Note: the PDK is modified. The flow below ran on IHP SG13G2 with a modified .lib file, in which the cells' delays, pin capacitances and power were randomly rescaled. The results are therefore not those of the original IHP SG13G2. The other PDK files (.lef, .gds, wire RC) are unchanged.

[src/rtl/dds_phase_ctrl_if.sv]
// dds_phase_ctrl_if -- control/status bundle for the DDS phase controller.
//
// master (driver side):
//   en           run enable
//   sync_clr     synchronous phase clear
//   ftw_in       frequency tuning word
//   ftw_load     one-cycle strobe capturing ftw_in
// slave (controller side) returns:
//   ftw_busy     captured word waiting to be applied
//   sign_bit     half-cycle select (acc MSB)
//   phase_pose   quadrant-mirror select (acc MSB-1)
//   addr         6-bit quarter-wave ROM address
//   sample_valid one-cycle pulse per phase update
//   cycle_wrap   one-cycle pulse per accumulator carry-out
interface dds_phase_ctrl_if #(
  parameter int ACC_W = 16
);
  logic             en;
  logic             sync_clr;
  logic [ACC_W-1:0] ftw_in;
  logic             ftw_load;
  logic             ftw_busy;
  logic             sign_bit;
  logic             phase_pose;
  logic [5:0]       addr;
  logic             sample_valid;
  logic             cycle_wrap;

  modport master (
    output en, sync_clr, ftw_in, ftw_load,
    input  ftw_busy, sign_bit, phase_pose, addr, sample_valid, cycle_wrap
  );

  modport slave (
    input  en, sync_clr, ftw_in, ftw_load,
    output ftw_busy, sign_bit, phase_pose, addr, sample_valid, cycle_wrap
  );
endinterface

[src/rtl/dds_phase_ctrl.sv]
// dds_phase_ctrl -- phase accumulator and tuning-word control for a
// quarter-wave-ROM DDS.
//
// Ports:
//   clk    single clock, rising edge
//   rst_n  asynchronous active-low reset
//   bus    dds_phase_ctrl_if.slave (control inputs, phase/status outputs)
//
// A new tuning word is held pending while running and only takes effect on
// the edge where the accumulator wraps, so the output never changes
// frequency mid-cycle. While idle (or on a phase clear) it applies at once.
module dds_phase_ctrl #(
  parameter int ACC_W = 16
) (
  input  logic             clk,
  input  logic             rst_n,
  dds_phase_ctrl_if.slave  bus
);

  typedef enum logic {
    IDLE = 1'b0,
    RUN  = 1'b1
  } state_t;

  state_t           state_reg;
  logic [ACC_W-1:0] acc_reg;
  logic [ACC_W-1:0] ftw_act_reg;
  logic [ACC_W-1:0] ftw_pend_reg;
  logic             pend_reg;
  logic             sample_valid_reg;
  logic             cycle_wrap_reg;

  logic [ACC_W:0]   sum_next;
  logic             carry;
  logic             update;
  logic             apply_edge;

  always_comb begin
    sum_next   = {1'b0, acc_reg} + {1'b0, ftw_act_reg};
    carry      = sum_next[ACC_W];
    update     = (state_reg == RUN) && bus.en && !bus.sync_clr;
    // The carrying update still uses the old word; the new one lands on
    // that same edge.
    apply_edge = pend_reg &&
                 ((state_reg == IDLE) || bus.sync_clr || (update && carry));
  end

  always_ff @(posedge clk or negedge rst_n) begin
    if (!rst_n) begin
      state_reg        <= IDLE;
      acc_reg          <= '0;
      ftw_act_reg      <= '0;
      ftw_pend_reg     <= '0;
      pend_reg         <= 1'b0;
      sample_valid_reg <= 1'b0;
      cycle_wrap_reg   <= 1'b0;
    end else begin
      state_reg        <= bus.en ? RUN : IDLE;
      sample_valid_reg <= update;
      cycle_wrap_reg   <= update && carry;

      if (bus.sync_clr) begin
        acc_reg <= '0;
      end else if (update) begin
        acc_reg <= sum_next[ACC_W-1:0];
      end

      if (bus.ftw_load) begin
        ftw_pend_reg <= bus.ftw_in;
      end

      if (apply_edge) begin
        // A strobe landing on the apply edge supersedes the pending word.
        ftw_act_reg <= bus.ftw_load ? bus.ftw_in : ftw_pend_reg;
        pend_reg    <= 1'b0;
      end else if (bus.ftw_load) begin
        pend_reg    <= 1'b1;
      end
    end
  end

  assign bus.sign_bit     = acc_reg[ACC_W-1];
  assign bus.phase_pose   = acc_reg[ACC_W-2];
  assign bus.addr         = acc_reg[ACC_W-3:ACC_W-8];
  assign bus.ftw_busy     = pend_reg;
  assign bus.sample_valid = sample_valid_reg;
  assign bus.cycle_wrap   = cycle_wrap_reg;

endmodule

[src/flat_wrapper.sv]
// flat-port wrapper written by rule: the top's interface ports become plain ports
module dds_phase_ctrl_flat 
#(
  parameter int ACC_W = 16
)
  (clk, rst_n, bus_en, bus_sync_clr, bus_ftw_in, bus_ftw_load, bus_ftw_busy, bus_sign_bit, bus_phase_pose, bus_addr, bus_sample_valid, bus_cycle_wrap);
  dds_phase_ctrl_if #(.ACC_W(ACC_W)) bus_i ();
  input  logic clk;
  input  logic rst_n;
  input wire logic [$bits(bus_i.en)-1:0] bus_en;
  input wire logic [$bits(bus_i.sync_clr)-1:0] bus_sync_clr;
  input wire logic [$bits(bus_i.ftw_in)-1:0] bus_ftw_in;
  input wire logic [$bits(bus_i.ftw_load)-1:0] bus_ftw_load;
  output wire logic [$bits(bus_i.ftw_busy)-1:0] bus_ftw_busy;
  output wire logic [$bits(bus_i.sign_bit)-1:0] bus_sign_bit;
  output wire logic [$bits(bus_i.phase_pose)-1:0] bus_phase_pose;
  output wire logic [$bits(bus_i.addr)-1:0] bus_addr;
  output wire logic [$bits(bus_i.sample_valid)-1:0] bus_sample_valid;
  output wire logic [$bits(bus_i.cycle_wrap)-1:0] bus_cycle_wrap;
  assign bus_i.en = bus_en;
  assign bus_i.sync_clr = bus_sync_clr;
  assign bus_i.ftw_in = bus_ftw_in;
  assign bus_i.ftw_load = bus_ftw_load;
  assign bus_ftw_busy = bus_i.ftw_busy;
  assign bus_sign_bit = bus_i.sign_bit;
  assign bus_phase_pose = bus_i.phase_pose;
  assign bus_addr = bus_i.addr;
  assign bus_sample_valid = bus_i.sample_valid;
  assign bus_cycle_wrap = bus_i.cycle_wrap;
  dds_phase_ctrl #(.ACC_W(ACC_W)) u_core (.clk(clk), .rst_n(rst_n), .bus(bus_i));
endmodule
[config.mk]
export PLATFORM = ihp-sg13g2
export DESIGN_NAME = dds_phase_ctrl_flat
export DESIGN_NICKNAME = d
export VERILOG_FILES = /design/src/rtl/dds_phase_ctrl_if.sv /design/src/rtl/dds_phase_ctrl.sv /design/src/flat_wrapper.sv
export SDC_FILE = /design/constraint.sdc
export NUM_CORES = 1
export LEC_CHECK = 0
export BUFFER_PORTS_ARGS = -buffer_cell sg13g2_buf_2
export CAP_MARGIN = 20
export CORE_ASPECT_RATIO = 1.1
export CORE_MARGIN = 18
export CORE_UTILIZATION = 45
export DETAILED_ROUTE_END_ITERATION = 10
export LIB_FILES = /design/modified/sg13g2_stdcell_typ_1p20V_25C.lib
export PLACE_DENSITY = 0.66
export SLEW_MARGIN = 20
export SYNTH_ARGS = -nofsm -noshare
export SYNTH_HDL_FRONTEND = slang
export SYNTH_SLANG_ARGS = --single-unit
export TNS_END_PERCENT = 30
[constraint.sdc]
create_clock -name clk -period 4.8 [get_ports clk]
set_input_delay 0.48 -clock clk [delete_from_list [all_inputs] [get_ports clk]]
set_output_delay 0.48 -clock clk [all_outputs]
set_load 0.02 [all_outputs]
[ihp-sg13g2_excerpts/config.mk]
# Excerpt of ihp-sg13g2/config.mk
# A value set with ?= is a default, which the design's own settings replace.
export DONT_USE_CELLS += \
sg13g2_lgcp_1 \
sg13g2_sighold \
sg13g2_slgcp_1 \
sg13g2_dfrbp_2
export IO_PLACER_V ?= Metal2
export IO_PLACER_H ?= Metal3
export MIN_ROUTING_LAYER    ?= Metal2
export MAX_ROUTING_LAYER    ?= Metal5
[ihp-sg13g2_excerpts/tech.lef]
# Excerpt of ihp-sg13g2/lef/sg13g2_tech.lef
LAYER Metal1
  TYPE ROUTING ;
  DIRECTION HORIZONTAL ;
  PITCH 0.42 ;
  WIDTH 0.16 ;
END Metal1
LAYER Metal2
  TYPE ROUTING ;
  DIRECTION VERTICAL ;
  PITCH 0.48 ;
  WIDTH 0.20 ;
END Metal2
LAYER Metal3
  TYPE ROUTING ;
  DIRECTION HORIZONTAL ;
  PITCH 0.42 ;
  WIDTH 0.20 ;
END Metal3
LAYER Metal4
  TYPE ROUTING ;
  DIRECTION VERTICAL ;
  PITCH 0.48 ;
  WIDTH 0.20 ;
END Metal4
LAYER Metal5
  TYPE ROUTING ;
  DIRECTION HORIZONTAL ;
  PITCH 0.42 ;
  WIDTH 0.20 ;
END Metal5
# Excerpt of ihp-sg13g2/lef/sg13g2_stdcell.lef
SITE CoreSite
  CLASS CORE ;
  SIZE 0.48 BY 3.78 ;
END CoreSite
[ihp-sg13g2_excerpts/setRC.tcl]
# Excerpt of ihp-sg13g2/setRC.tcl
# kohm/um and pF/um, for estimates until the routed wires are extracted.
set_layer_rc -layer Metal2 -resistance 2.53519E-03 -capacitance 1.69121E-04
set_layer_rc -layer Metal3 -resistance 1.54329E-03 -capacitance 1.82832E-04
set_layer_rc -layer Metal4 -resistance 6.31424E-04 -capacitance 1.66454E-04
set_layer_rc -layer Metal5 -resistance 6.84051E-04 -capacitance 8.57431E-05
set_wire_rc -signal -resistance 2.07259E-03 -capacitance 1.73072E-04
set_wire_rc -clock -resistance 2.48603E-03 -capacitance 1.44812E-04
[ihp-sg13g2_excerpts/modified/cells.lib]
/* Modified .lib (not the original IHP SG13G2 values) */
/* An excerpt, not the whole library; the values are the modified ones that the flow read. Cells:
   for some kinds of gate, the type with the most instances after synthesis of the first run. It
   also covers part of the worst setup path after synthesis of the first run. Delay tables are given
   for some arcs of that path, cut to the rows and columns near its slews and loads. Where several
   tables fit an arc's edges, the slowest sets its delay; tables that set no delay on this path are
   left out. Further tables are examples, with their first few index points only. Other cells,
   attributes and tables are omitted. */
/* /design/modified/sg13g2_stdcell_typ_1p20V_25C.lib (modified) */
library (sg13g2_stdcell_typ_1p20V_25C) {
  delay_model : table_lookup;
  capacitive_load_unit (1,pf);
  leakage_power_unit : "1pW";
  time_unit : "1ns";
  voltage_unit : "1V";
  nom_voltage : 1.2;
  power_lut_template (POWER_7x7ds1) {
    variable_1 : input_transition_time;
    variable_2 : total_output_net_capacitance;
  }
  lu_table_template (TIMING_DELAY_7x7ds1) {
    variable_1 : input_net_transition;
    variable_2 : total_output_net_capacitance;
  }
  power_lut_template (passive_POWER_7x1ds1) {
    variable_1 : input_transition_time;
  }
  cell (sg13g2_a21o_2) {
    area : 14.5152;
    pin (X) {
      direction : "output";
      function : "((A1*A2)+B1)";
      timing () {
        related_pin : "A1";
        timing_sense : positive_unate;
        timing_type : combinational;
        when : "!B1";
        cell_rise (TIMING_DELAY_7x7ds1) {
          index_1 ("0.174, 0.3294");
          index_2 ("0.001, 0.0468");
          values ( \
            "0.19969, 0.304487", \
            "0.252322, 0.362225" \
          );
        }
      }
    }
    pin (A1) {
      direction : "input";
      capacitance : 0.00298569;
    }
    pin (A2) {
      direction : "input";
      capacitance : 0.00297915;
    }
    pin (B1) {
      direction : "input";
      capacitance : 0.00283099;
    }
  }
  cell (sg13g2_a21oi_1) {
    area : 9.072;
    cell_leakage_power : 50.3699;
    pin (Y) {
      direction : "output";
      function : "!((A1*A2)+B1)";
    }
    pin (A1) {
      direction : "input";
      capacitance : 0.00310434;
    }
    pin (A2) {
      direction : "input";
      capacitance : 0.00314097;
    }
    pin (B1) {
      direction : "input";
      capacitance : 0.00296464;
    }
  }
  cell (sg13g2_and2_1) {
    area : 9.072;
    cell_leakage_power : 126.601;
    pin (X) {
      direction : "output";
      function : "(A*B)";
      timing () {
        related_pin : "A";
        timing_sense : positive_unate;
        timing_type : combinational;
        cell_rise (TIMING_DELAY_7x7ds1) {
          index_1 ("0.0186, 0.0966");
          index_2 ("0.001, 0.0234, 0.039");
          values ( \
            "0.0841978, 0.171554, 0.227057", \
            "0.125079, 0.213671, 0.269077" \
          );
        }
      }
    }
    pin (A) {
      direction : "input";
      capacitance : 0.00261884;
    }
    pin (B) {
      direction : "input";
      capacitance : 0.0026122;
    }
  }
  cell (sg13g2_buf_1) {
    area : 7.2576;
    cell_leakage_power : 67.2934;
    pin (X) {
      direction : "output";
      function : "A";
    }
    pin (A) {
      direction : "input";
      capacitance : 0.00156174;
    }
  }
  cell (sg13g2_buf_16) {
    area : 45.36;
    pin (X) {
      direction : "output";
      function : "A";
      timing () {
        related_pin : "A";
        timing_sense : positive_unate;
        timing_type : combinational;
        cell_rise (TIMING_DELAY_7x7ds1) {
          index_1 ("0.0186, 0.0966");
          index_2 ("0.001, 0.3744");
          values ( \
            "0.0722008, 0.167625", \
            "0.120757, 0.217721" \
          );
        }
      }
    }
    pin (A) {
      direction : "input";
      capacitance : 0.0117644;
    }
  }
  cell (sg13g2_dfrbpq_1) {
    area : 48.9888;
    cell_leakage_power : 331.835;
    pin (Q) {
      direction : "output";
      function : "IQ";
      timing () {
        related_pin : "CLK";
        timing_sense : non_unate;
        timing_type : rising_edge;
        cell_rise (TIMING_DELAY_7x7ds1) {
          index_1 ("0.0186, 0.0966, 0.174");
          index_2 ("0.001, 0.0234, 0.039");
          values ( \
            "0.200079, 0.283592, 0.339036", \
            "0.24817, 0.332419, 0.388012", \
            "0.281027, 0.36512, 0.420699" \
          );
        }
      }
    }
    pin (CLK) {
      direction : "input";
      capacitance : 0.00290816;
      internal_power () {
        rise_power (passive_POWER_7x1ds1) {
          index_1 ("0.0186, 0.0966, 0.174");
          values ( \
            "0.0122619, 0.0118332, 0.0118625" \
          );
        }
      }
    }
    pin (D) {
      direction : "input";
      capacitance : 0.0014906;
    }
    pin (RESET_B) {
      direction : "input";
      capacitance : 0.00534099;
    }
    ff (IQ,IQN) {
      clear : "RESET_B'";
      clocked_on : "CLK";
      next_state : "D";
    }
  }
  cell (sg13g2_inv_1) {
    area : 5.4432;
    cell_leakage_power : 52.9227;
    pin (Y) {
      direction : "output";
      function : "!(A)";
      timing () {
        related_pin : "A";
        timing_sense : negative_unate;
        timing_type : combinational;
        cell_rise (TIMING_DELAY_7x7ds1) {
          index_1 ("0.0186, 0.0966, 0.174");
          index_2 ("0.001, 0.0234, 0.039");
          values ( \
            "0.037839, 0.15621, 0.235772", \
            "0.0732935, 0.234377, 0.317109", \
            "0.0910051, 0.296295, 0.388676" \
          );
        }
      }
    }
    pin (A) {
      direction : "input";
      capacitance : 0.0026954;
    }
  }
  cell (sg13g2_mux2_1) {
    area : 18.144;
    cell_leakage_power : 128.096;
    pin (X) {
      direction : "output";
      function : "(!S*A0)+(S*A1)";
      timing () {
        related_pin : "S";
        timing_sense : negative_unate;
        timing_type : combinational;
        when : "(A0 * !A1)";
        cell_rise (TIMING_DELAY_7x7ds1) {
          index_1 ("0.0186, 0.0966");
          index_2 ("0.001, 0.0234");
          values ( \
            "0.168721, 0.269814", \
            "0.21734, 0.318585" \
          );
        }
      }
      internal_power () {
        related_pin : "S";
        rise_power (POWER_7x7ds1) {
          index_1 ("0.0186, 0.0966, 0.174");
          index_2 ("0.001, 0.0234, 0.039");
          values ( \
            "0.010166, 0.0105923, 0.0106231", \
            "0.0100637, 0.0104683, 0.0105337", \
            "0.0100287, 0.0103541, 0.0104231" \
          );
        }
      }
    }
    pin (A0) {
      direction : "input";
      capacitance : 0.00250249;
    }
    pin (A1) {
      direction : "input";
      capacitance : 0.00259615;
    }
    pin (S) {
      direction : "input";
      capacitance : 0.00454528;
    }
  }
  cell (sg13g2_nand2_1) {
    area : 7.2576;
    cell_leakage_power : 67.4338;
    pin (Y) {
      direction : "output";
      function : "!(A*B)";
      timing () {
        related_pin : "A";
        timing_sense : negative_unate;
        timing_type : combinational;
        cell_rise (TIMING_DELAY_7x7ds1) {
          index_1 ("0.0186, 0.0966, 0.174");
          index_2 ("0.001, 0.0234");
          values ( \
            "0.0370303, 0.141582", \
            "0.0712401, 0.211106", \
            "0.0883123, 0.266192" \
          );
        }
      }
    }
    pin (A) {
      direction : "input";
      capacitance : 0.00288593;
    }
    pin (B) {
      direction : "input";
      capacitance : 0.00297812;
    }
  }
  cell (sg13g2_nor2_1) {
    area : 7.2576;
    cell_leakage_power : 40.6325;
    pin (Y) {
      direction : "output";
      function : "!(A+B)";
      internal_power () {
        related_pin : "B";
        rise_power (POWER_7x7ds1) {
          index_1 ("0.0186, 0.0966");
          index_2 ("0.001, 0.0234");
          values ( \
            "0.00298437, 0.00354257", \
            "0.00287292, 0.00320416" \
          );
        }
      }
    }
    pin (A) {
      direction : "input";
      capacitance : 0.00264539;
    }
    pin (B) {
      direction : "input";
      capacitance : 0.00253958;
    }
  }
  cell (sg13g2_nor4_1) {
    area : 10.8864;
    pin (Y) {
      direction : "output";
      function : "!(A+B+C+D)";
      timing () {
        related_pin : "A";
        timing_sense : negative_unate;
        timing_type : combinational;
        cell_fall (TIMING_DELAY_7x7ds1) {
          index_1 ("0.0966, 0.174");
          index_2 ("0.001, 0.0234");
          values ( \
            "0.0901947, 0.186206", \
            "0.120328, 0.23925" \
          );
        }
      }
    }
    pin (A) {
      direction : "input";
      capacitance : 0.00259847;
    }
    pin (B) {
      direction : "input";
      capacitance : 0.00261261;
    }
    pin (C) {
      direction : "input";
      capacitance : 0.00258593;
    }
    pin (D) {
      direction : "input";
      capacitance : 0.00246435;
    }
  }
  cell (sg13g2_o21ai_1) {
    area : 9.072;
    cell_leakage_power : 107.644;
    pin (Y) {
      direction : "output";
      function : "!((A1+A2)*B1)";
      timing () {
        related_pin : "A1";
        timing_sense : negative_unate;
        timing_type : combinational;
        cell_rise (TIMING_DELAY_7x7ds1) {
          index_1 ("0.0186, 0.0966, 0.174");
          index_2 ("0.001, 0.0234, 0.039");
          values ( \
            "0.12633, 0.422655, 0.62556", \
            "0.180208, 0.4839, 0.68734", \
            "0.215241, 0.536316, 0.7405" \
          );
        }
      }
    }
    pin (A1) {
      direction : "input";
      capacitance : 0.00229265;
    }
    pin (A2) {
      direction : "input";
      capacitance : 0.00227161;
    }
    pin (B1) {
      direction : "input";
      capacitance : 0.00218255;
    }
  }
  cell (sg13g2_or3_1) {
    area : 12.7008;
    cell_leakage_power : 70.7153;
    pin (X) {
      direction : "output";
      function : "(A+B+C)";
    }
    pin (A) {
      direction : "input";
      capacitance : 0.00246452;
    }
    pin (B) {
      direction : "input";
      capacitance : 0.00240125;
    }
    pin (C) {
      direction : "input";
      capacitance : 0.00228293;
    }
  }
  cell (sg13g2_or4_2) {
    area : 16.3296;
    pin (X) {
      direction : "output";
      function : "(A+B+C+D)";
      timing () {
        related_pin : "A";
        timing_sense : positive_unate;
        timing_type : combinational;
        cell_fall (TIMING_DELAY_7x7ds1) {
          index_1 ("0.0186, 0.0966");
          index_2 ("0.001, 0.0468, 0.078");
          values ( \
            "0.28963, 0.421293, 0.477433", \
            "0.322352, 0.453778, 0.511042" \
          );
        }
      }
    }
    pin (A) {
      direction : "input";
      capacitance : 0.00243952;
    }
    pin (B) {
      direction : "input";
      capacitance : 0.00237037;
    }
    pin (C) {
      direction : "input";
      capacitance : 0.00234032;
    }
    pin (D) {
      direction : "input";
      capacitance : 0.00225916;
    }
  }
  cell (sg13g2_xnor2_1) {
    area : 14.5152;
    cell_leakage_power : 149.971;
    pin (Y) {
      direction : "output";
      function : "!(A^B)";
      timing () {
        related_pin : "A";
        timing_sense : non_unate;
        timing_type : combinational;
        cell_rise (TIMING_DELAY_7x7ds1) {
          index_1 ("0.0186, 0.0966");
          index_2 ("0.001, 0.0234");
          values ( \
            "0.0587478, 0.201328", \
            "0.0884928, 0.23607" \
          );
        }
      }
    }
    pin (A) {
      direction : "input";
      capacitance : 0.00545314;
    }
    pin (B) {
      direction : "input";
      capacitance : 0.00493566;
    }
  }
}
The following results are with the modified .lib, not the original.
* The excerpt's cells in the synthesized netlist of the first run
** Cells by type
- dfrbpq_1 :: number 52, total area 2547.4 um2
- nor2_1 :: number 38, total area 275.8 um2
- mux2_1 :: number 29, total area 526.2 um2
- xnor2_1 :: number 19, total area 275.8 um2
- a21oi_1 :: number 15, total area 136.1 um2
- nand2_1 :: number 15, total area 108.9 um2
- inv_1 :: number 13, total area 70.8 um2
- buf_1 :: number 12, total area 87.1 um2
- and2_1 :: number 8, total area 72.6 um2
- o21ai_1 :: number 8, total area 72.6 um2
- nor4_1 :: number 6, total area 65.3 um2
- or3_1 :: number 3, total area 38.1 um2
- buf_16 :: number 2, total area 90.7 um2
- or4_2 :: number 1, total area 16.3 um2
- a21o_2 :: number 1, total area 14.5 um2
- other types (20) :: number 86, total area 1092.0 um2
- total :: number 308, total area 5490.1 um2

* Worst setup path after synthesis of the first run, arc by arc
No wires, ideal clock.
** Start of the path
- Kind :: register to register
- Launch clock arrival :: 0.0000 ns
** Arcs
- dfrbpq_1 :: timing arc CLK -> Q, edges rise -> rise, slew at the input 0.0000 ns, load 0.0120 pF, arc delay 0.2294 ns
- buf_16 :: timing arc A -> X, edges rise -> rise, slew at the input 0.0758 ns, load 0.0319 pF, arc delay 0.1158 ns
- nor2_1 :: timing arc A -> Y, edges rise -> fall, slew at the input 0.0317 ns, load 0.0073 pF, arc delay 0.0634 ns
- or3_1 :: timing arc A -> X, edges fall -> fall, slew at the input 0.0500 ns, load 0.0051 pF, arc delay 0.1968 ns
- or4_2 :: timing arc A -> X, edges fall -> fall, slew at the input 0.0508 ns, load 0.0149 pF, arc delay 0.3432 ns
- a21oi_2 :: timing arc A1 -> Y, edges fall -> rise, slew at the input 0.0906 ns, load 0.0077 pF, arc delay 0.1140 ns
- nor4_1 :: timing arc A -> Y, edges rise -> fall, slew at the input 0.0996 ns, load 0.0051 pF, arc delay 0.1090 ns
- nor4_2 :: timing arc A -> Y, edges fall -> rise, slew at the input 0.0756 ns, load 0.0190 pF, arc delay 0.3360 ns
- a21o_2 :: timing arc A1 -> X, edges rise -> rise, slew at the input 0.3115 ns, load 0.0089 pF, arc delay 0.2651 ns
- a22oi_1 :: timing arc A2 -> Y, edges rise -> fall, slew at the input 0.0607 ns, load 0.0058 pF, arc delay 0.1134 ns
- buf_8 :: timing arc A -> X, edges fall -> fall, slew at the input 0.1186 ns, load 0.0340 pF, arc delay 0.1537 ns
- buf_16 :: timing arc A -> X, edges fall -> fall, slew at the input 0.0409 ns, load 0.0450 pF, arc delay 0.1052 ns
- mux2_1 :: timing arc S -> X, edges fall -> rise, slew at the input 0.0324 ns, load 0.0015 pF, arc delay 0.1795 ns
** End of the path
- Arrival :: 2.3244 ns
- Data required time :: 4.6422 ns
- Slack :: 2.3178 ns

The following results are with the modified .lib, not the original.
==> qor.yml, run 1 <==
viasPerCell: 6.21
fmaxAchievable_mhz: 292
final_cell_area_sq_um: 5700
antenna_found_initial: 0
r2r_end: "u_core.ftw_act_reg[6]"
finalHoldViolCount: 0
relSlewSlack_pct: 75.2
synthesis.nets: 329
die_width_microns: 141
synth_area_sq_um: 5490
ctsHoldBuffers: 0
final_util_pct: 48.0
cts_num_sinks: 52
grtUsageTotal_pct: 5.82
vias: 2166
cap_violations: 0
period_minus_slack_ns: 3.43
synth_xor_area_share_pct: 6.87
rrSetupSlack_ns: 1.37
hold_path_depth: 1
synth-seq-area-share_pct: 46.4
postCtsSetupBuffers: 0
crit-reg2reg-launch: "u_core.acc_reg[4]"
worstPathRequired_ns: 4.96
cts_buffers: 9
port_buffers: 31
path_depth: 11
outcome: "completed"
syn2layout_area_growth_pct: 3.83
path_buf_inv: 2
worst-slew-pin-transition_ns: 0.621
cp-startpoint: "u_core.acc_reg[4]"
crit_family: "simple AND/OR/NAND/NOR gates"
drt_iter0_drc: 109
synth-seq-cells: 52
drc: 0
postPlaceCellArea_sq_um: 5550
setup_viol: 0
drv_slew: 0
worst_ir_drop_vdd_mv: 1.84
critPathKind: "reg -> reg"
whs_endpoint: "u_core.state_reg"
reg2reg_depth: 11
insertion_delay_ns: 0.31
io_pins: 32
synthCells: 308
wire_per_inst_microns: 24.7
synth_compound_area_share_pct: 8.22
arrival_ns: 3.59
critPathMaxStageDelay_ns: 0.56
synth_mux_area_share_pct: 11.4
drt_first_pass_iters: 4
cts_tree: "done"
clkSlewWorstSetupHoldPaths_ns: 0.07
fin_skew_ns: 0.00704
hold_slack_ns: 0.320
wl_mm: 8.61
ys.flop_type: "dfrbpq_1"
cp-end-kind: "flop"
drive_gt1_share_pct: 14.9
htree_levels: 3
clockBufferDepth: 2
avgSynthCellArea_sq_um: 17.8
routabilityCongestion: 0.477
num_antenna_cells: 0
hpwl_mm: 6.54
taps: 0
preCtsSetupSlack_ns: 1.39
cts_resized: 0
setup_ws_ns: 1.37
dieHeight_microns: 152
yosys.area_share.simple_pct: 18.6
slowest_stage: "a22oi_1"
grt_pass1_vias: 2296
cp_max_fo: 8
tns_ns: 0
rows: 30
cts-root-buf: "buf_4"
grt-ovfl-total: 0
startpoint_type: "flop"
grt_pass1_wl_mm: 14.2
rsz0062_at_grt: "no"
hold_path_class: "in -> reg"
synth_comb_area_leader: "simple AND/OR/NAND/NOR gates"
ys_warn_count: 1
drv_fanout: 0
power.density_nw_per_um2: 226
cp_cell_sequence: "buf_1 -> nand4_1 -> nand4_1 -> a21oi_2 -> a21oi_2 -> nor4_1 -> nor4_2 -> nand2b_1 -> a22oi_1 -> buf_1 -> mux2_1"
grt_max_degree: 9
min-delay-start: "bus_en"
start_util_pct: 46.3
leakagePower_nw: 287
core_area_sq_um: 11900
final_antenna_net_count: 0
synth.distinct_cells: 35
dieArea_sq_um: 21500
fin_nets: 368
finalCritPeriodShare_pct: 71.4
worst register-to-register path: cells and delay by family, from the launching register on:
kind | cells | stage delay, ns
mux | 1 | 0.32
simple gates | 5 | 1.20
compound gates | 3 | 0.93
flops | 1 | 0.25
buf+inv | 2 | 0.59
layer usage:
metal | wire (microns) | GRT usage, %
Metal2 | 4750 | 15.0
Metal3 | 3710 | 8.91
Metal4 | 147 | 0
Metal5 | 0 | 0
through the flow:
step | cells | total power, W
after CTS | 349 | 0.00130
after detailed placement | 336 | 0.00110
after global placement | 336 | 0.00110
after floorplan | 308 | 0.00109
final | 349 | 0.00129
after global routing | 349 | 0.00135
placed cells by master, fill, tap and decap left out, drive strengths merged:
master,synthesis,layout
buf,27,64
dfrbpq,52,52
nor2,39,39
mux2,34,34
xnor2,19,19
inv,13,17
a21oi,17,17
nand2,15,15
nand3,10,10
nand4,8,8
o21ai,8,8
and2,8,8
xor2,7,7
nand2b,7,7
a21o,7,7
nor4,7,7
nor3,7,7
a22oi,6,6
a221oi,4,4
or3,3,3
or2,3,3
and3,2,2
nor2b,2,2
or4,1,1
and4,1,1
nand3b,1,1
synth_stat cells (2+ instances only):
library cell / instances / share of area [%]
buf_1: 12 / 1.6
and2_1: 8 / 1.3
nand3_1: 10 / 1.7
a21oi_1: 15 / 2.5
xor2_1: 7 / 1.9
or2_1: 3 / 0.50
a221oi_1: 4 / 1.1
inv_1: 13 / 1.3
a21o_1: 6 / 1.4
mux2_1: 29 / 9.6
o21ai_1: 8 / 1.3
a22oi_1: 6 / 1.2
nor3_1: 6 / 0.99
buf_2: 6 / 0.99
dfrbpq_1: 52 / 46
a21oi_2: 2 / 0.53
buf_8: 7 / 3.0
nor2_1: 38 / 5.0
and3_1: 2 / 0.46
mux2_2: 5 / 1.8
nor2b_1: 2 / 0.33
nand2b_1: 7 / 1.2
nor4_1: 6 / 1.2
xnor2_1: 19 / 5.0
nand4_1: 8 / 1.6
or3_1: 3 / 0.69
nand2_1: 15 / 2.0
buf_16: 2 / 1.7
final cells by class:
class                      instances  area, sq um
fill                             719         6170
sequential                        52         2550
multi-input combinational        216         2470
timing repair buffer              55          455
clock buffer                       9          131
inverter                          13         70.8
clock inverter                     4         21.8
cells by family after synthesis:
group | count (synthesis)
and+or+nand+nor | 114
muxes | 34
AOI/OAI and AO/OA | 42
DFF | 52
xor gates and xnor gates | 26
buffers and inverters | 40
report_power, final:
group          switching [W]  internal, W  total (W)
Sequential         0.0000519     0.000750   0.000802
Combinational       0.000130     0.000161   0.000292
Clock              0.0000946     0.000102   0.000197
worst max-delay path by stage:
| stage | slack (ns) | endpoint |
|---|---|---|
| 2_1_floorplan | 2.32 | u_core.ftw_act_reg[7] |
| 3_3_place_gp | 1.54 | u_core.ftw_act_reg[5] |
| 3_5_place_dp | 1.39 | u_core.ftw_act_reg[6] |
| 4_1_cts | 1.35 | u_core.ftw_act_reg[6] |
| 5_1_grt | 1.03 | u_core.ftw_act_reg[7] |
| 6_report | 1.37 | u_core.ftw_act_reg[6] |
No activity file was read; power rests on OpenSTA's default activity.
==> run 2, diff against run 1 <==
==> constraint.sdc (replaced) <==
create_clock -name clk -period 3.5 [get_ports clk]
set_input_delay 0.35 -clock clk [delete_from_list [all_inputs] [get_ports clk]]
set_output_delay 0.35 -clock clk [all_outputs]
set_load 0.02 [all_outputs]
The following results are with the modified .lib, not the original.
==> qor.yml, run 2 (synthesis gave the netlist of run 1 again) <==
outcome: "completed"
syn2layout_area_growth_pct: 3.83  # unchanged
viasPerCell: 6.13  # -1.2%
io_pins: 32  # unchanged
crit-reg2reg-launch: "u_core.ftw_act_reg[4]"
drt_first_pass_iters: 4  # unchanged
arrival_ns: 3.19  # -0.40 ns
hpwl_mm: 6.56  # +0.22%
period_minus_slack_ns: 3.04  # -0.391 ns
hold_path_class: "in -> reg"
crit_family: "simple AND/OR/NAND/NOR gates"
cts_tree: "done"
port_buffers: 31  # unchanged
postCtsSetupBuffers: 0  # unchanged
slowest_stage: "mux2_2"
num_antenna_cells: 0  # unchanged
antenna_found_initial: 0  # unchanged
insertion_delay_ns: 0.31  # about the same
grt_pass1_vias: 2145  # -6.6%
taps: 0  # unchanged
cp-end-kind: "flop"
rows: 30  # unchanged
reg2reg_depth: 11  # unchanged
grt_pass1_wl_mm: 13.7  # -3.4%
drv_slew: 0  # unchanged
wire_per_inst_microns: 24.5  # -0.77%
dieHeight_microns: 152  # unchanged
die_width_microns: 141  # unchanged
critPathKind: "reg -> reg"
drv_fanout: 0  # unchanged
cp_cell_sequence: "buf_1 -> nand4_1 -> nand4_1 -> a21oi_2 -> a21oi_2 -> nor4_1 -> nor4_2 -> nand2b_1 -> a22oi_1 -> buf_1 -> mux2_2"
ctsHoldBuffers: 0  # unchanged
grtUsageTotal_pct: 5.75  # -0.065 points
cts-root-buf: "buf_4"
tns_ns: 0  # unchanged
rsz0062_at_grt: "no"
fmaxAchievable_mhz: 329  # +13%
setup_ws_ns: 0.463  # -0.909 ns
whs_endpoint: "u_core.state_reg"
path_buf_inv: 2  # unchanged
final_antenna_net_count: 0  # unchanged
drive_gt1_share_pct: 14.9  # unchanged
drc: 0  # unchanged
hold_path_depth: 1  # unchanged
worst_ir_drop_vdd_mv: 2.69  # +46%
final_common_cell: "dfrbpq_1"
clockBufferDepth: 2  # unchanged
grt_max_degree: 9  # unchanged
dieArea_sq_um: 21500  # unchanged
dp_cells: 336  # unchanged
finalCritPeriodShare_pct: 86.8  # +15 points
core_area_sq_um: 11900  # unchanged
r2r_end: "u_core.ftw_act_reg[12]"
wl_mm: 8.54  # -0.77%
preCtsSetupSlack_ns: 0.536  # -0.858 ns
drt_iter0_drc: 100  # -8.3%
nFillCells: 706  # -1.8%
leakagePower_nw: 287  # about the same
stdcell_count: 349  # unchanged
vias: 2139  # -1.2%
cp_max_fo: 7  # -1
finalHoldViolCount: 0  # unchanged
routabilityCongestion: 0.472  # -1.1%
seqCellArea_sq_um: 2550  # unchanged
cts_buffers: 9  # unchanged
cts_num_sinks: 52  # unchanged
multi_input_area_sq_um: 2470  # unchanged
final_cell_mix: "52 x dfrbpq_1, 38 x nor2_1, 31 x buf_2, 29 x mux2_1, 24 x buf_1"
final_cell_area_sq_um: 5700  # unchanged
postPlaceCellArea_sq_um: 5550  # unchanged
start_util_pct: 46.3  # unchanged
htree_levels: 3  # unchanged
setup_viol: 0  # unchanged
hold_slack_ns: 0.198  # -0.122 ns
worstPathRequired_ns: 3.65  # -1.31 ns
fin_nets: 368  # unchanged
grt-ovfl-total: 0  # unchanged
fin_skew_ns: 0.0129  # +0.00586 ns
clkSlewWorstSetupHoldPaths_ns: 0.06  # about the same
startpoint_type: "flop"
critPathMaxStageDelay_ns: 0.34  # -0.22 ns
min-delay-start: "bus_en"
cap_violations: 0  # unchanged
power.density_nw_per_um2: 310  # +37%
worst-slew-pin-transition_ns: 0.418  # -0.204 ns
relSlewSlack_pct: 83.3  # +8.1 points
cts_resized: 0  # unchanged
rrSetupSlack_ns: 0.46  # -0.91 ns
==> run 2: cell counts in the layout (fill, tap and decap cells not counted) <==
Identical to the previous run, type by type.
==> run 2: worst max-delay path by stage <==
stage                                start                      to  slack [ns]  cells after the start
floorplan            u_core.ftw_act_reg[4]   u_core.ftw_act_reg[7]        1.02                     12
global placement     u_core.ftw_act_reg[4]  u_core.ftw_act_reg[11]        0.65                     11
detailed placement  u_core.ftw_act_reg[10]  u_core.ftw_act_reg[14]        0.54                     11
CTS                 u_core.ftw_act_reg[10]   u_core.ftw_act_reg[5]        0.48                     11
global route        u_core.ftw_act_reg[10]  u_core.ftw_act_reg[12]        0.23                     11
finish               u_core.ftw_act_reg[4]  u_core.ftw_act_reg[12]        0.46                     11
==> run 2: where the power goes <==
part	internal [W]	switching (W)	total [W]
clock	0.000140	0.000128	0.000268
combinational	0.000221	0.000178	0.000399
sequential	0.00103	0.0000702	0.00110
==> run 2: stage by stage <==
step | total power (W) | utilization, %
6_report | 0.00177 | 48.0
5_1_grt | 0.00185 | 48.0
4_1_cts | 0.00178 | 48.0
3_5_place_dp | 0.00151 | 46.8
3_3_place_gp | 0.00150 | 46.8
2_1_floorplan | 0.00149 | -
==> run 2: final cells by class <==
| class | count | share of cell area, % |
|---|---|---|
| sequential | 52 | 44.7 |
| multi-input combinational | 216 | 43.4 |
| timing repair buffer | 55 | 7.99 |
| clock buffer | 9 | 2.29 |
| inverter | 13 | 1.24 |
| clock inverter | 4 | 0.382 |
==> run 2: worst reg2reg max path, stage delays in order, from the launching register on <==
cell	delay [ns]
dfrbpq_1	0.29
buf_1	0.18
nand4_1	0.13
nand4_1	0.31
a21oi_2	0.21
a21oi_2	0.14
nor4_1	0.32
nor4_2	0.22
nand2b_1	0.26
a22oi_1	0.17
buf_1	0.29
mux2_2	0.34
==> run 2: metal layers <==
metal | vias up | GRT usage (%) | wire [microns]
Metal1 | 1168 | - | -
Metal2 | 937 | 14.6 | 4640
Metal3 | 34 | 8.94 | 3760
Metal4 | 0 | 0 | 143
Metal5 | - | 0 | 0
==> run 3, diff against run 2 <==
--- a/config.mk
+++ b/config.mk
@@ -13,6 +13,7 @@
 export DETAILED_ROUTE_END_ITERATION = 10
 export LIB_FILES = /design/modified/sg13g2_stdcell_typ_1p20V_25C.lib
 export PLACE_DENSITY = 0.66
+export REMOVE_ABC_BUFFERS = 1
 export SLEW_MARGIN = 20
 export SYNTH_ARGS = -nofsm -noshare
 export SYNTH_HDL_FRONTEND = slang
The following results are with the modified .lib, not the original.
==> qor.yml, run 3 (synthesis gave the netlist of run 1 again) <==
die_width_microns: 141  # unchanged
insertion_delay_ns: 0.30  # about the same
fin_nets: 373  # +1.4%
cp-end-kind: "flop"
final_util_pct: 48.4  # +0.32 points
cts_num_sinks: 52  # unchanged
slowest_stage: "dfrbpq_1"
wire_per_inst_microns: 22.9  # -6.3%
final_cell_area_sq_um: 5740  # +0.67%
cap_violations: 0  # unchanged
port_buffers: 31  # unchanged
finalHoldViolCount: 0  # unchanged
fmaxAchievable_mhz: 332  # +0.69%
crit_family: "simple AND/OR/NAND/NOR gates"
grt_pass1_vias: 2243  # +4.6%
drt_iter0_drc: 105  # +5.0%
outcome: "completed"
routabilityCongestion: 0.463  # -1.9%
grt_pass1_wl_mm: 13.3  # -2.6%
final_cell_mix: "52 x dfrbpq_1, 38 x nor2_1, 32 x buf_2, 29 x mux2_1, 28 x buf_1"
hpwl_mm: 6.17  # -5.9%
final_common_cell: "dfrbpq_1"
htree_levels: 3  # unchanged
drv_fanout: 0  # unchanged
antenna_found_initial: 0  # unchanged
final_antenna_net_count: 0  # unchanged
relSlewSlack_pct: 84.3  # +0.93 points
io_pins: 32  # unchanged
grt-ovfl-total: 0  # unchanged
cts_buffers: 9  # unchanged
grt_max_degree: 9  # unchanged
clockBufferDepth: 2  # unchanged
worstPathRequired_ns: 3.65  # about the same
critPathKind: "reg -> reg"
cp_cell_sequence: "buf_1 -> nand4_1 -> nand4_1 -> a21oi_2 -> a21oi_2 -> nor4_1 -> nor4_2 -> nand2b_1 -> a22oi_1 -> buf_2 -> buf_1 -> mux2_1"
rsz0062_at_grt: "no"
viasPerCell: 6.17  # +0.62%
drc: 0  # unchanged
cts-root-buf: "buf_4"
num_antenna_cells: 0  # unchanged
worst-slew-pin-transition_ns: 0.394  # -0.0234 ns
startpoint_type: "flop"
clkSlewWorstSetupHoldPaths_ns: 0.07  # about the same
tns_ns: 0  # unchanged
finalCritPeriodShare_pct: 86.2  # -0.60 points
setup_viol: 0  # unchanged
arrival_ns: 3.16  # -0.03 ns
grtUsageTotal_pct: 5.42  # -0.34 points
vias: 2183  # +2.1%
path_buf_inv: 3  # +1
taps: 0  # unchanged
drv_slew: 0  # unchanged
core_area_sq_um: 11900  # unchanged
power.density_nw_per_um2: 308  # -0.64%
nFillCells: 699  # -0.99%
dieArea_sq_um: 21500  # unchanged
fin_skew_ns: 0.00441  # -0.00849 ns
postPlaceCellArea_sq_um: 5550  # unchanged
rows: 30  # unchanged
cts_tree: "done"
cp_max_fo: 7  # unchanged
worst_ir_drop_vdd_mv: 3.36  # +25%
period_minus_slack_ns: 3.02  # -0.0209 ns
wl_mm: 8.12  # -4.9%
dieHeight_microns: 152  # unchanged
cts_resized: 0  # unchanged
drt_first_pass_iters: 4  # unchanged
syn2layout_area_growth_pct: 4.53
drive_gt1_share_pct: 15.0  # +0.072 points
start_util_pct: 46.3  # unchanged
leakagePower_nw: 287  # +0.13%
critPathMaxStageDelay_ns: 0.32  # -0.02 ns
hold_path_class: "in -> reg"
run 3: cell types whose count changed in the layout (fill, tap and decap cells not counted), sizes merged:
cell / change
buf: +5
run 3: power breakdown:
group / switching [W] / total, W / internal [W]
Combinational: 0.000177 / 0.000401 / 0.000224
Clock: 0.000126 / 0.000266 / 0.000140
Sequential: 0.0000711 / 0.00110 / 0.00103
run 3: what timing repair did:
action / 4_1_cts / 5_1_grt
hold buffers: 0 / 0
setup buffers: 0 / 5
setup endpoints to repair: 0 / 9
run 3: worst register-to-register path, stage by stage, from the launching register on:
cell	delay, ns
dfrbpq_1	0.32
buf_1	0.17
nand4_1	0.11
nand4_1	0.29
a21oi_2	0.20
a21oi_2	0.14
nor4_1	0.29
nor4_2	0.22
nand2b_1	0.26
a22oi_1	0.14
buf_2	0.17
buf_1	0.25
mux2_1	0.31
run 3: cell type report:
| class | count | area, sq um | area share [%] |
|---|---|---|---|
| clock buffer | 9 | 131 | 2.28 |
| clock inverter | 4 | 21.8 | 0.379 |
| multi-input combinational | 216 | 2470 | 43.1 |
| sequential | 52 | 2550 | 44.4 |
| inverter | 13 | 70.8 | 1.23 |
| timing repair buffer | 60 | 494 | 8.60 |
run 3: layer usage:
layer / vias up / wire (microns) / track usage (%) / share of wire, %
Metal1: 1184 / - / - / -
Metal2: 978 / 4440 / 13.3 / 55
Metal3: 21 / 3600 / 8.78 / 44
Metal4: 0 / 77 / 0 / 0.95
Metal5: - / 0 / 0 / 0
run 3: stage by stage:
stage / setup WS (ns) / std cells / power (W) / hold slack [ns]
final: 0.483 / 354 / 0.00177 / 0.196
after global routing: 0.172 / 354 / 0.00185 / 0.161
after CTS: 0.281 / 349 / 0.00177 / 0.184
after detailed placement: 0.327 / 336 / 0.00151 / 0.412
after global placement: 0.451 / 336 / 0.00150 / 0.412
after floorplan: 0.532 / 281 / 0.00140 / 0.384
run 3: final timing paths:
check / slack (ns) / end / cells after the start / startpoint
setup / recovery: 0.48 / u_core.ftw_act_reg[2] / 12 / u_core.ftw_act_reg[4]
hold / removal: 0.20 / u_core.state_reg / 1 / bus_en
setup reg to reg: 0.48 / u_core.ftw_act_reg[2] / 12 / u_core.ftw_act_reg[4]
hold reg to reg: 0.43 / u_core.acc_reg[1] / 2 / u_core.acc_reg[1]
max in group asynchronous: 2.20 / u_core.acc_reg[12] / 4 / rst_n
min in group asynchronous: 0.32 / u_core.ftw_pend_reg[2] / 1 / rst_n
